## src/rtl/rsc_pkg.sv

```systemverilog
// rsc_pkg: shared types and constants for the RSC fetch control path
package rsc_pkg;
  localparam int DATA_W = 16;
  localparam logic [1:0] PC_IDLE  = 2'b00;
  localparam logic [1:0] PC_DRIVE = 2'b01;
  localparam logic [1:0] PC_INC   = 2'b10;
  typedef enum logic [2:0] {
    S_IDLE,
    S_PC_OUT,
    S_MEM_RD,
    S_PC_INC,
    S_DISPATCH
  } state_t;
endpackage

```

## src/rtl/rsc_timeout_ctr.sv

```systemverilog
// rsc_timeout_ctr: wait-cycle counter; tc flags the enabled cycle that reaches LIMIT
module rsc_timeout_ctr #(
  parameter int TO_W  = 4,
  parameter int LIMIT = 15
) (
  input  logic clk,
  input  logic rst,
  input  logic clr,
  input  logic en,
  output logic tc
);
  logic [TO_W-1:0] cnt_q, cnt_d;
  always_comb cnt_d = clr ? '0 : en ? cnt_q + 1'b1 : cnt_q;
  always_ff @(posedge clk) cnt_q <= rst ? '0 : cnt_d;
  assign tc = en && (cnt_q == TO_W'(LIMIT - 1));
endmodule

```

## src/rtl/rsc_fetch_sequencer.sv

```systemverilog
// rsc_fetch_sequencer: drives the PC, reads instruction memory and hands words to execute
module rsc_fetch_sequencer #(
  parameter int DATA_W      = rsc_pkg::DATA_W,
  parameter int ADDR_W      = 16,
  parameter int MEM_TIMEOUT = 15,
  parameter int TO_W        = 4
) (
  input  logic              clk,
  input  logic              rst,
  input  logic              start,
  input  logic              halt,
  output logic [1:0]        pc_enables,
  input  logic [DATA_W-1:0] bus_in,
  output logic              mem_rd,
  output logic [ADDR_W-1:0] mem_addr,
  input  logic [DATA_W-1:0] mem_data,
  input  logic              mem_ready,
  output logic [DATA_W-1:0] instr,
  output logic              instr_valid,
  input  logic              instr_ready,
  output logic [15:0]       fetch_count,
  output logic              busy,
  output logic              mem_fault
);
  import rsc_pkg::*;
  state_t            st_q, st_d;
  logic [ADDR_W-1:0] ar_q, ar_d;
  logic [DATA_W-1:0] ir_q, ir_d;
  logic              iv_q, iv_d, fault_q, fault_d;
  logic [15:0]       fetch_count_q, fetch_count_d;
  logic              in_rd, to_tc;
  assign in_rd = st_q == S_MEM_RD;
  rsc_timeout_ctr #(.TO_W(TO_W), .LIMIT(MEM_TIMEOUT)) u_to (
    .clk (clk),
    .rst (rst),
    .clr (!in_rd || mem_ready),
    .en  (in_rd && !mem_ready),
    .tc  (to_tc)
  );
  always_comb begin
    st_d          = st_q;
    ar_d          = ar_q;
    ir_d          = ir_q;
    iv_d          = iv_q;
    fault_d       = fault_q;
    fetch_count_d = fetch_count_q;
    case (st_q)
      S_IDLE:     st_d = (start && !halt && !fault_q) ? S_PC_OUT : S_IDLE;
      S_PC_OUT: begin
        ar_d = bus_in[ADDR_W-1:0];
        st_d = S_MEM_RD;
      end
      // ready on the terminal wait cycle still wins over the fault
      S_MEM_RD: begin
        if (mem_ready) begin
          ir_d = mem_data;
          st_d = S_PC_INC;
        end else if (to_tc) begin
          fault_d = 1'b1;
          st_d    = S_IDLE;
        end
      end
      S_PC_INC: begin
        iv_d = 1'b1;
        st_d = S_DISPATCH;
      end
      S_DISPATCH: begin
        if (iv_q && instr_ready) begin
          iv_d          = 1'b0;
          fetch_count_d = fetch_count_q + 1'b1;
          st_d          = halt ? S_IDLE : S_PC_OUT;
        end
      end
      default:    st_d = S_IDLE;
    endcase
  end
  always_ff @(posedge clk) begin
    if (rst) begin
      st_q          <= S_IDLE;
      ar_q          <= '0;
      ir_q          <= '0;
      iv_q          <= 1'b0;
      fault_q       <= 1'b0;
      fetch_count_q <= '0;
    end else begin
      st_q          <= st_d;
      ar_q          <= ar_d;
      ir_q          <= ir_d;
      iv_q          <= iv_d;
      fault_q       <= fault_d;
      fetch_count_q <= fetch_count_d;
    end
  end
  assign pc_enables  = st_q == S_PC_OUT ? PC_DRIVE : st_q == S_PC_INC ? PC_INC : PC_IDLE;
  assign mem_rd      = in_rd;
  assign mem_addr    = ar_q;
  assign instr       = ir_q;
  assign instr_valid = iv_q;
  assign fetch_count = fetch_count_q;
  assign busy        = st_q != S_IDLE;
  assign mem_fault   = fault_q;
endmodule
```

## config.mk

```make
export PLATFORM = ihp-sg13g2
export DESIGN_NAME = rsc_fetch_sequencer
export DESIGN_NICKNAME = d
export VERILOG_FILES = /design/src/rtl/rsc_pkg.sv /design/src/rtl/rsc_timeout_ctr.sv /design/src/rtl/rsc_fetch_sequencer.sv
export SDC_FILE = /design/constraint.sdc
export NUM_CORES = 1
export LEC_CHECK = 0
export ABC_AREA = 1
export BUFFER_PORTS_ARGS = -buffer_cell sg13g2_buf_2
export CORE_MARGIN = 20
export CORE_UTILIZATION = 40
export CTS_BUF_LIST = sg13g2_buf_2 sg13g2_buf_4 sg13g2_buf_8
export DETAILED_ROUTE_END_ITERATION = 8
export GPL_TIMING_DRIVEN = 0
export PLACE_DENSITY = 0.66
export SYNTH_ARGS = -nofsm -noshare
export SYNTH_HDL_FRONTEND = slang
export SYNTH_SLANG_ARGS = --single-unit
export TNS_END_PERCENT = 30
```

## constraint.sdc

```tcl
create_clock -name clk -period 1.7 [get_ports clk]
set_input_delay 0.34 -clock clk [delete_from_list [all_inputs] [get_ports clk]]
set_output_delay 0.34 -clock clk [all_outputs]
set_load 0.02 [all_outputs]
```

==> metrics.yaml, run 1 <==
cts:
  cts.htree.levels: 4
  cts_tree: "built"
  root_buffer: "buf_4"
  cts.sinks: 57
  clk_latency_ns: 0.33
  clk_pin_slew_worst_paths_ns: 0.03
  cts_resized: 0
  numCtsBuffers: 17
  cts_max_path_buffers: 2
pwr:
  p_leak_nw: 314
  switching_share: 0.168
  comb_power_share: 0.062
  p_clk_frac: 0.349
  finalPower_mw: 3.22
  p_switching_uw: 542
  vdd_drop_max_mv: 5.25
  cellPowerDensity_nw_per_um2: 509
  p_int_mw: 2.68
  seqPwrFrac: 0.589
placement:
  io_buffers: 91
  gp_congestion: 0.533
  placed_cells_incl_taps: 437
  dp_hpwl_um: 7800
  dpl_cell_area_sq_um: 5870
worst_setup_path:
  r2r_setup_slack_ns: 0.15
  cp.arrival_ns: 1.76
  reg2reg_depth: 12
  critPathLaunch: "st_q[1]$_SDFFE_PP0P_"
  startpoint_type: "flip-flop"
  path_max_fanout: 5
  crit_path_end: "fetch_count[14]$_SDFFE_PP0P_"
  worst_setup_path_end_kind: "flip-flop"
  reg2reg_to: "fetch_count[14]$_SDFFE_PP0P_"
  crit_required_ns: 1.91
  r2r_start: "st_q[1]$_SDFFE_PP0P_"
  critPathKind: "flip-flop to flip-flop"
synthesis:
  synthMostInstantiatedCell: "dfrbpq_1"
  synthCells: 279
  synth_commonest_cells: "57 x dfrbpq_1, 54 x inv_1, 37 x a21oi_1, 32 x o21ai_1, 25 x nor2_1"
  yosysTopAreaCellShare: 0.613
  ys_seq_area_frac: 0.613
  syn_area_per_cell_sq_um: 16.3
  synthTopCellsByArea: "dfrbpq_1 61%, a21oi_1 7.4%, inv_1 6.5%"
  synth_area_sq_um: 4560
  synth_warnings: 1
  synth_seq_cells: 57
  yosys.area.top_type: "dfrbpq_1"
  yosys_most_used_dff: "dfrbpq_1"
  synth_cell_type_count: 22
floorplanning:
  chipHeight_um: 147
  coreArea_sq_um: 10900
  die-area_sq_um: 21500
  dieWidth_um: 147
  nWellTaps: 0
  initial_core_util: 0.419
  rows: 27
  io_pins: 92
global_route:
  grt_pass1_vias: 2364
  grt_overflow: 0
  grt_pass1_wl_um: 14900
  grt_max_degree: 17
  gr-usage-all-layers: 0.0630
  antenna_found_initial: 0
finish:
  layout.cells.non_filler: 463
  drive_gt1_frac: 0.259
  layout.nets: 496
  syn_to_final_growth_pct: 38.6
  stdcell_area_sq_um: 6320
  n_fill_cell: 619
  diodes: 0
  finish.utilization: 0.581
status:
  violations: "fanout limit"
  status: "finished, violations left"
sta:
  max_freq_mhz: 644
  setup_viol: 0
  min_period_ns: 1.55
  drv_fanout: 1
  fin_setup_tns_ns: 0
  drv_slew: 0
  finalHoldViolations: 0
  skew_ns: 0.00293
  fin_crit_sh: 0.914
  worst_slew_margin_rel: 0.913
  worst_pin_slew_ns: 0.218
detailed_routing:
  wirelength_metal2_um: 5590
  ant_nets: 0
  drt_wl_total_um: 9660
  dr.pass1.iters: 4
  dr_wl_metal4_um: 42
  dr_total_vias: 2202
  wl_per_cell_um: 20.9
  drt_iter0_drc: 94
  via_per_inst: 4.76
  metal3_length_um: 4020
  drc_errors: 0
min_path:
  min-delay-path-class: "input pin to flip-flop"
job:
  cap_violations: 0
==> how the worst min path moves through the flow <==
| stage | from | to | slack [ns] | cells past startpoint |
|---|---|---|---|---|
| 6_report | mem_data[5] | instr[5]$_SDFFE_PP0P_ | 0.22 | 3 |
| 2_1_floorplan | u_to.cnt_q[0]$_SDFFE_PP0P_ | u_to.cnt_q[0]$_SDFFE_PP0P_ | 0.26 | 1 |
| 3_3_place_gp | instr[1]$_SDFFE_PP0P_ | instr[1]$_SDFFE_PP0P_ | 0.27 | 2 |
| 4_1_cts | bus_in[4] | mem_addr[4]$_SDFFE_PP0P_ | 0.21 | 3 |
| 3_5_place_dp | instr[15]$_SDFFE_PP0P_ | instr[15]$_SDFFE_PP0P_ | 0.28 | 2 |
| 5_1_grt | mem_data[15] | instr[15]$_SDFFE_PP0P_ | 0.20 | 3 |
==> cells by family after synthesis <==
kind of cell / count (synthesis) / synth area share
simple gates: 84 / 0.158
compound gates: 69 / 0.137
buf+inv: 66 / 0.0836
flops: 57 / 0.613
xor+xnor: 2 / 0.00637
other cells: 1 / 0.00159
==> cell type report <==
type                       instances  area (sq um)  area share
sequential                        57          2790       0.442
multi-input combinational        155          1380       0.218
timing repair buffer             104           924       0.146
tie                               57           414      0.0655
clock buffer                      17           392      0.0621
inverter                          54           294      0.0465
buffer                            12          87.1      0.0138
clock inverter                     7          38.1     0.00603
==> power by group through the flow <==
stage / sequential, mW / clock, mW / combinational (mW)
after floorplan: 1.94 / 0 / 0.0794
after CTS: 1.89 / 1.15 / 0.202
after global placement: 1.91 / 0 / 0.193
after detailed placement: 1.91 / 0 / 0.202
final: 1.89 / 1.12 / 0.201
after global routing: 1.90 / 1.20 / 0.224
==> registers in the layout, indices dropped and copies added (netlist names) <==
signal,flops
fetch_count,16
instr,16
mem_addr,16
u_to.cnt_q,4
st_q,3
instr_valid,1
mem_fault,1
==> critical path: stages, from the launching register on <==
cell      delay [ns]
dfrbpq_1        0.20
nor2_2          0.10
nand2_2         0.06
nor2_2          0.10
nand4_1         0.13
buf_2           0.11
nor3_2          0.12
nand4_1         0.13
buf_2           0.12
nor3_2          0.15
and2_1          0.14
nor2_1          0.05
nor2_2          0.04
==> routing by layer <==
layer	vias to the layer above	GRT usage	part of all wire
Metal1	1238	-	-
Metal2	954	0.165	0.58
Metal3	10	0.0955	0.42
Metal4	0	0.000645	0.0043
Metal5	-	0	0
==> metrics by stage <==
| stage | hold slack [ns] | worst slack [ns] |
|---|---|---|
| floorplan | 0.258 | 0.269 |
| global placement | 0.275 | 0.0234 |
| detailed placement | 0.278 | 0.00796 |
| CTS | 0.206 | 0.122 |
| global route | 0.196 | -0.0397 |
| finish | 0.215 | 0.146 |
==> timing repair <==
item	in CTS	in global routing
setup buffers	0	2
hold buffers	0	0
setup endpoints to repair	0	3
==> placed cells by master, fill, tap and decap left out, drive strengths merged <==
| cell type | n |
|---|---|
| nor4 | 1 |
| a21oi | 37 |
| nor2 | 28 |
| nand2b | 3 |
| buf | 133 |
| inv | 61 |
| nor2b | 3 |
| xor2 | 1 |
| tiehi | 57 |
| o21ai | 32 |
| dfrbpq | 57 |
| nand2 | 23 |
| nand3 | 2 |
| xnor2 | 1 |
| nand4 | 2 |
| nor3 | 21 |
| and2 | 1 |
Note: power is estimated with default switching activity, not from simulation.
==> run 2: changes to the inputs <==
- CORE_UTILIZATION: 40 -> 30
- PLACE_DENSITY: 0.66 -> default
==> metrics.yaml, run 2 (synthesis results as in run 1) <==
floorplanning:
  coreArea_sq_um: 14400
  dieWidth_um: 163
  io_pins: 92
  chipHeight_um: 163
  rows: 31
  die-area_sq_um: 26600
  nWellTaps: 0
  initial_core_util: 0.316
worst_setup_path:
  worst_setup_path_end_kind: "flip-flop"
  crit_required_ns: 1.91
  slowest_delay_ns: 0.24
  path_max_fanout: 5
  startpoint_type: "flip-flop"
  slowest_stage: "nand4_1"
  critPathMostFrequentCell: "nor2_2"
  crit_chain: "nor2_2 -> nand2_2 -> nor2_2 -> nand4_1 -> buf_2 -> nor3_2 -> nand4_1 -> nor3_2 -> and2_1 -> nor2_1 -> nor2_2"
  cp.arrival_ns: 1.76
  critPathKind: "flip-flop to flip-flop"
cts:
  cts.htree.levels: 4
  cts.sinks: 57
  clk_latency_ns: 0.33
  numCtsBuffers: 17
  postCtsHoldBufs: 0
  cts_max_path_buffers: 2
  cts_tree: "built"
  root_buffer: "buf_4"
  clk_pin_slew_worst_paths_ns: 0.03
detailed_routing:
  drt_iter0_drc: 89
  ant_nets: 0
  drt_wl_total_um: 10300
  dr.pass1.iters: 4
  drc_errors: 0
  dr_total_vias: 2166
  via_per_inst: 4.69
  wl_per_cell_um: 22.3
sta:
  skew_ns: 0.00336
  worst_pin_slew_ns: 0.202
  min_period_ns: 1.55
  finalHoldViolations: 0
  drv_slew: 0
  max_freq_mhz: 647
  fin_setup_tns_ns: 0
  drv_fanout: 1
  hold_ws_ns: 0.211
  setup_viol: 0
  worst_slew_margin_rel: 0.920
  rsz0062_at_grt: "no"
  fin_crit_sh: 0.909
job:
  cap_violations: 0
pwr:
  p_int_mw: 2.68
  comb_power_share: 0.063
  seqPwrFrac: 0.588
  p_clk_frac: 0.350
  cellPowerDensity_nw_per_um2: 511
  p_leak_nw: 527
  switching_share: 0.170
  p_switching_uw: 548
  vdd_drop_max_mv: 6.51
finish:
  layout.nets: 495
  layout_commonest_cell: "buf_2"
  mostFrequentLayoutCells: "92 x buf_2, 61 x inv_1, 57 x dfrbpq_1, 57 x tiehi, 37 x a21oi_1"
  diodes: 0
  n_fill_cell: 935
  syn_to_final_growth_pct: 38.4
  drive_gt1_frac: 0.258
global_route:
  grt_max_degree: 17
  grt_pass1_wl_um: 15700
  grt_pass1_vias: 2335
  antenna_found_initial: 0
  gr-usage-all-layers: 0.0556
  grt_overflow: 0
placement:
  dp_hpwl_um: 8300
  io_buffers: 91
  gp_congestion: 0.557
min_path:
  min-delay-path-class: "input pin to flip-flop"
status:
  violations: "fanout limit"
  status: "finished, violations left"
-- run 2: cell types whose count changed in the layout (fill, tap and decap cells not counted) --
cell / change
buf_2: -1
-- run 2: area by class of cell --
cell class | count | area (sq um) | share of cell area
clock inverters | 7 | 38.1 | 0.00604
inverters | 54 | 294 | 0.0466
multi-input cells | 155 | 1380 | 0.218
tie cells | 57 | 414 | 0.0656
repair buffers | 103 | 914 | 0.145
flip-flops and latches | 57 | 2790 | 0.443
plain buffers | 12 | 87.1 | 0.0138
clock buffers | 17 | 392 | 0.0621
-- run 2: critical path, delay by kind of cell, from the launching register on --
kind | cells | cell delay, ns
DFF | 1 | 0.20
buffers and inverters | 1 | 0.11
and+or+nand+nor | 10 | 1.12
-- run 2: path summary, 6_finish.rpt --
kind                             from                            to  slack (ns)  depth (start not counted)
max reg2reg      st_q[1]$_SDFFE_PP0P_  fetch_count[14]$_SDFFE_PP0P_        0.15                         11
min reg2reg  mem_addr[5]$_SDFFE_PP0P_      mem_addr[5]$_SDFFE_PP0P_        0.29                          2
max              st_q[1]$_SDFFE_PP0P_  fetch_count[14]$_SDFFE_PP0P_        0.15                         11
min                       mem_data[7]         instr[7]$_SDFFE_PP0P_        0.21                          3
-- run 2: power groups by stage --
stage	sequential [mW]	clock [mW]	combinational [mW]
6_report	1.89	1.13	0.202
5_1_grt	1.90	1.22	0.229
4_1_cts	1.89	1.16	0.206
3_5_place_dp	1.91	0	0.205
3_3_place_gp	1.91	0	0.195
2_1_floorplan	1.94	0	0.0794
-- run 2: metrics by stage --
step | power, mW | worst slack, ns | utilization | cells | cell area (sq um)
5_1_grt | 3.35 | 0.0290 | 0.438 | 462 | 6310
3_3_place_gp | 2.11 | 0.0357 | 0.402 | 426 | 5790
6_report | 3.22 | 0.155 | 0.438 | 462 | 6310
3_5_place_dp | 2.12 | -0.00375 | 0.408 | 437 | 5870
4_1_cts | 3.26 | 0.111 | 0.437 | 461 | 6300
2_1_floorplan | 2.01 | 0.269 | - | 335 | 4960
-- run 2: timing repair --
item,in CTS,in global routing
setup buffers,0,1
resized for setup,0,0
endpoints found under the setup margin,0,2
-- run 2: metal layers --
layer   up-vias  wire [um]  GRT usage
Metal5        -          0          0
Metal4        0         18          0
Metal3        4       4400     0.0834
Metal2      924       5880      0.147
Metal1     1238          -          -
==> run 3: changes to the inputs <==
- clock period: 1.7 -> 1.4 ns (I/O delays scaled with it)
==> metrics.yaml, run 3 (synthesis results as in run 1) <==
finish:
  layout.cells.non_filler: 474
  drive_gt1_frac: 0.276
  diodes: 0
  layout_commonest_cell: "buf_2"
  stdcell_area_sq_um: 6430
  syn_to_final_growth_pct: 41.2
  finish.utilization: 0.447
  layout.nets: 507
  mostFrequentLayoutCells: "93 x buf_2, 61 x inv_1, 57 x tiehi"
sta:
  setup_viol: 0
  rsz0062_at_grt: "yes"
  drv_fanout: 1
  setup_ws_ns: 0.0362
  worst_pin_slew_ns: 0.241
  drv_slew: 0
  max_freq_mhz: 733
  worst_slew_margin_rel: 0.904
  hold_ws_ns: 0.152
  fin_crit_sh: 0.974
  skew_ns: 0.00338
  fin_setup_tns_ns: 0
  min_period_ns: 1.36
  finalHoldViolations: 0
placement:
  io_buffers: 91
  gp_congestion: 0.557
  placed_cells_incl_taps: 437
  dp_slack_ns: -0.244
  dpl_cell_area_sq_um: 5870
  dp_hpwl_um: 8300
worst_setup_path:
  cp.arrival_ns: 1.58
  critPathKind: "flip-flop to flip-flop"
  r2r_setup_slack_ns: 0.04
  crit_chain: "nor2_2 -> nand2_2 -> nor2_2 -> nand4_1 -> buf_2 -> nor3_2 -> nand4_1 -> nor3_2 -> and2_1 -> nor2_2 -> nor2_2"
  slowest_delay_ns: 0.19
  reg2reg_to: "fetch_count[14]$_SDFFE_PP0P_"
  crit_required_ns: 1.61
  worst_setup_path_end_kind: "flip-flop"
  reg2reg_depth: 11
  critPathTopFamily: "simple AND/OR/NAND/NOR gates"
  path_max_fanout: 5
  critPathMostFrequentCell: "nor2_2"
  slowest_stage: "dfrbpq_2"
  path_buf_inv: 1
  r2r_start: "st_q[1]$_SDFFE_PP0P_"
  startpoint_type: "flip-flop"
detailed_routing:
  via_per_inst: 4.65
  metal3_length_um: 4450
  ant_nets: 0
  dr.pass1.iters: 4
  drt_iter0_drc: 81
  wirelength_metal2_um: 6000
  drc_errors: 0
  wl_per_cell_um: 22.3
  drt_wl_total_um: 10600
  dr_wl_metal4_um: 105
  dr_total_vias: 2205
pwr:
  p_leak_nw: 518
  cellPowerDensity_nw_per_um2: 611
  vdd_drop_max_mv: 7.91
  finalPower_mw: 3.93
floorplanning:
  chipHeight_um: 163
  rows: 31
  coreArea_sq_um: 14400
  die-area_sq_um: 26600
  io_pins: 92
  nWellTaps: 0
  dieWidth_um: 163
  initial_core_util: 0.316
min_path:
  min_delay_path_depth: 3
  min-delay-path-class: "input pin to flip-flop"
  hp-start: "bus_in[10]"
  hold_path_end: "mem_addr[10]$_SDFFE_PP0P_"
global_route:
  grt_pass1_vias: 2384
  grt_pass1_wl_um: 16000
  gr-usage-all-layers: 0.0564
  grt_overflow: 0
  antenna_found_initial: 0
  grt_max_degree: 17
cts:
  cts_max_path_buffers: 2
  root_buffer: "buf_4"
  cts_tree: "built"
  cts.sinks: 57
  cts.htree.levels: 4
  clk_latency_ns: 0.33
  postCtsHoldBufs: 0
  numCtsBuffers: 17
  clk_pin_slew_worst_paths_ns: 0.03
job:
  cap_violations: 0
status:
  violations: "fanout limit"
  status: "finished, violations left"
==> run 3: cell types whose count changed in the layout (fill, tap and decap cells not counted), moves of 3 or more <==
cell | before | now
nand2_1 | 20 | 17
nand2_2 | 3 | 6
nor2_1 | 25 | 22
nor2_2 | 3 | 6
dfrbpq_1 | 57 | 53
dfrbpq_2 | 0 | 4
buf_1 | 23 | 34
==> run 3: how the worst max path moves through the flow <==
stage	from	end	slack, ns	depth (start not counted)
after global routing	st_q[1]$_SDFFE_PP0P_	fetch_count[14]$_SDFFE_PP0P_	-0.07	11
after detailed placement	instr_ready	fetch_count[14]$_SDFFE_PP0P_	-0.24	10
final	st_q[1]$_SDFFE_PP0P_	fetch_count[14]$_SDFFE_PP0P_	0.04	11
after global placement	instr_ready	fetch_count[14]$_SDFFE_PP0P_	-0.20	10
after floorplan	fetch_count[1]$_SDFFE_PP0P_	fetch_count[14]$_SDFFE_PP0P_	0.006	9
after CTS	st_q[0]$_SDFFE_PP0P_	fetch_count[14]$_SDFFE_PP0P_	-0.02	11
==> run 3: cell type report <==
type | instances | area (sq um)
Clock inverter | 7 | 38.1
Tie cell | 57 | 414
Timing Repair Buffer | 115 | 1000
Inverter | 54 | 294
Clock buffer | 17 | 392
Sequential cell | 57 | 2800
Buffer | 12 | 87.1
Fill cell | 938 | 7970
Multi-Input combinational cell | 155 | 1400
==> run 3: what timing repair did <==
item / 4_1_cts / 5_1_grt
setup endpoints to repair: 5 / 10
setup buffers: 11 / 4
resized for setup: 7 / 5
pin swaps: 6 / 7
==> run 3: worst min-delay path, stage by stage <==
cell and delay (ns):
buf_2 0.06, o21ai_1 0.08, a21oi_1 0.03
==> run 3: per-layer routing <==
layer / share of wire / global-route usage / up-vias
Metal1: - / - / 1260
Metal2: 0.57 / 0.150 / 939
Metal3: 0.42 / 0.0838 / 6
Metal4: 0.010 / 0 / 0
Metal5: 0 / 0 / -
==> run 3: power breakdown <==
group	total, mW	switching [mW]	internal [mW]
clock	1.37	0.495	0.874
combinational	0.256	0.157	0.0995
sequential	2.30	0.0188	2.28
total	3.93	0.670	3.26
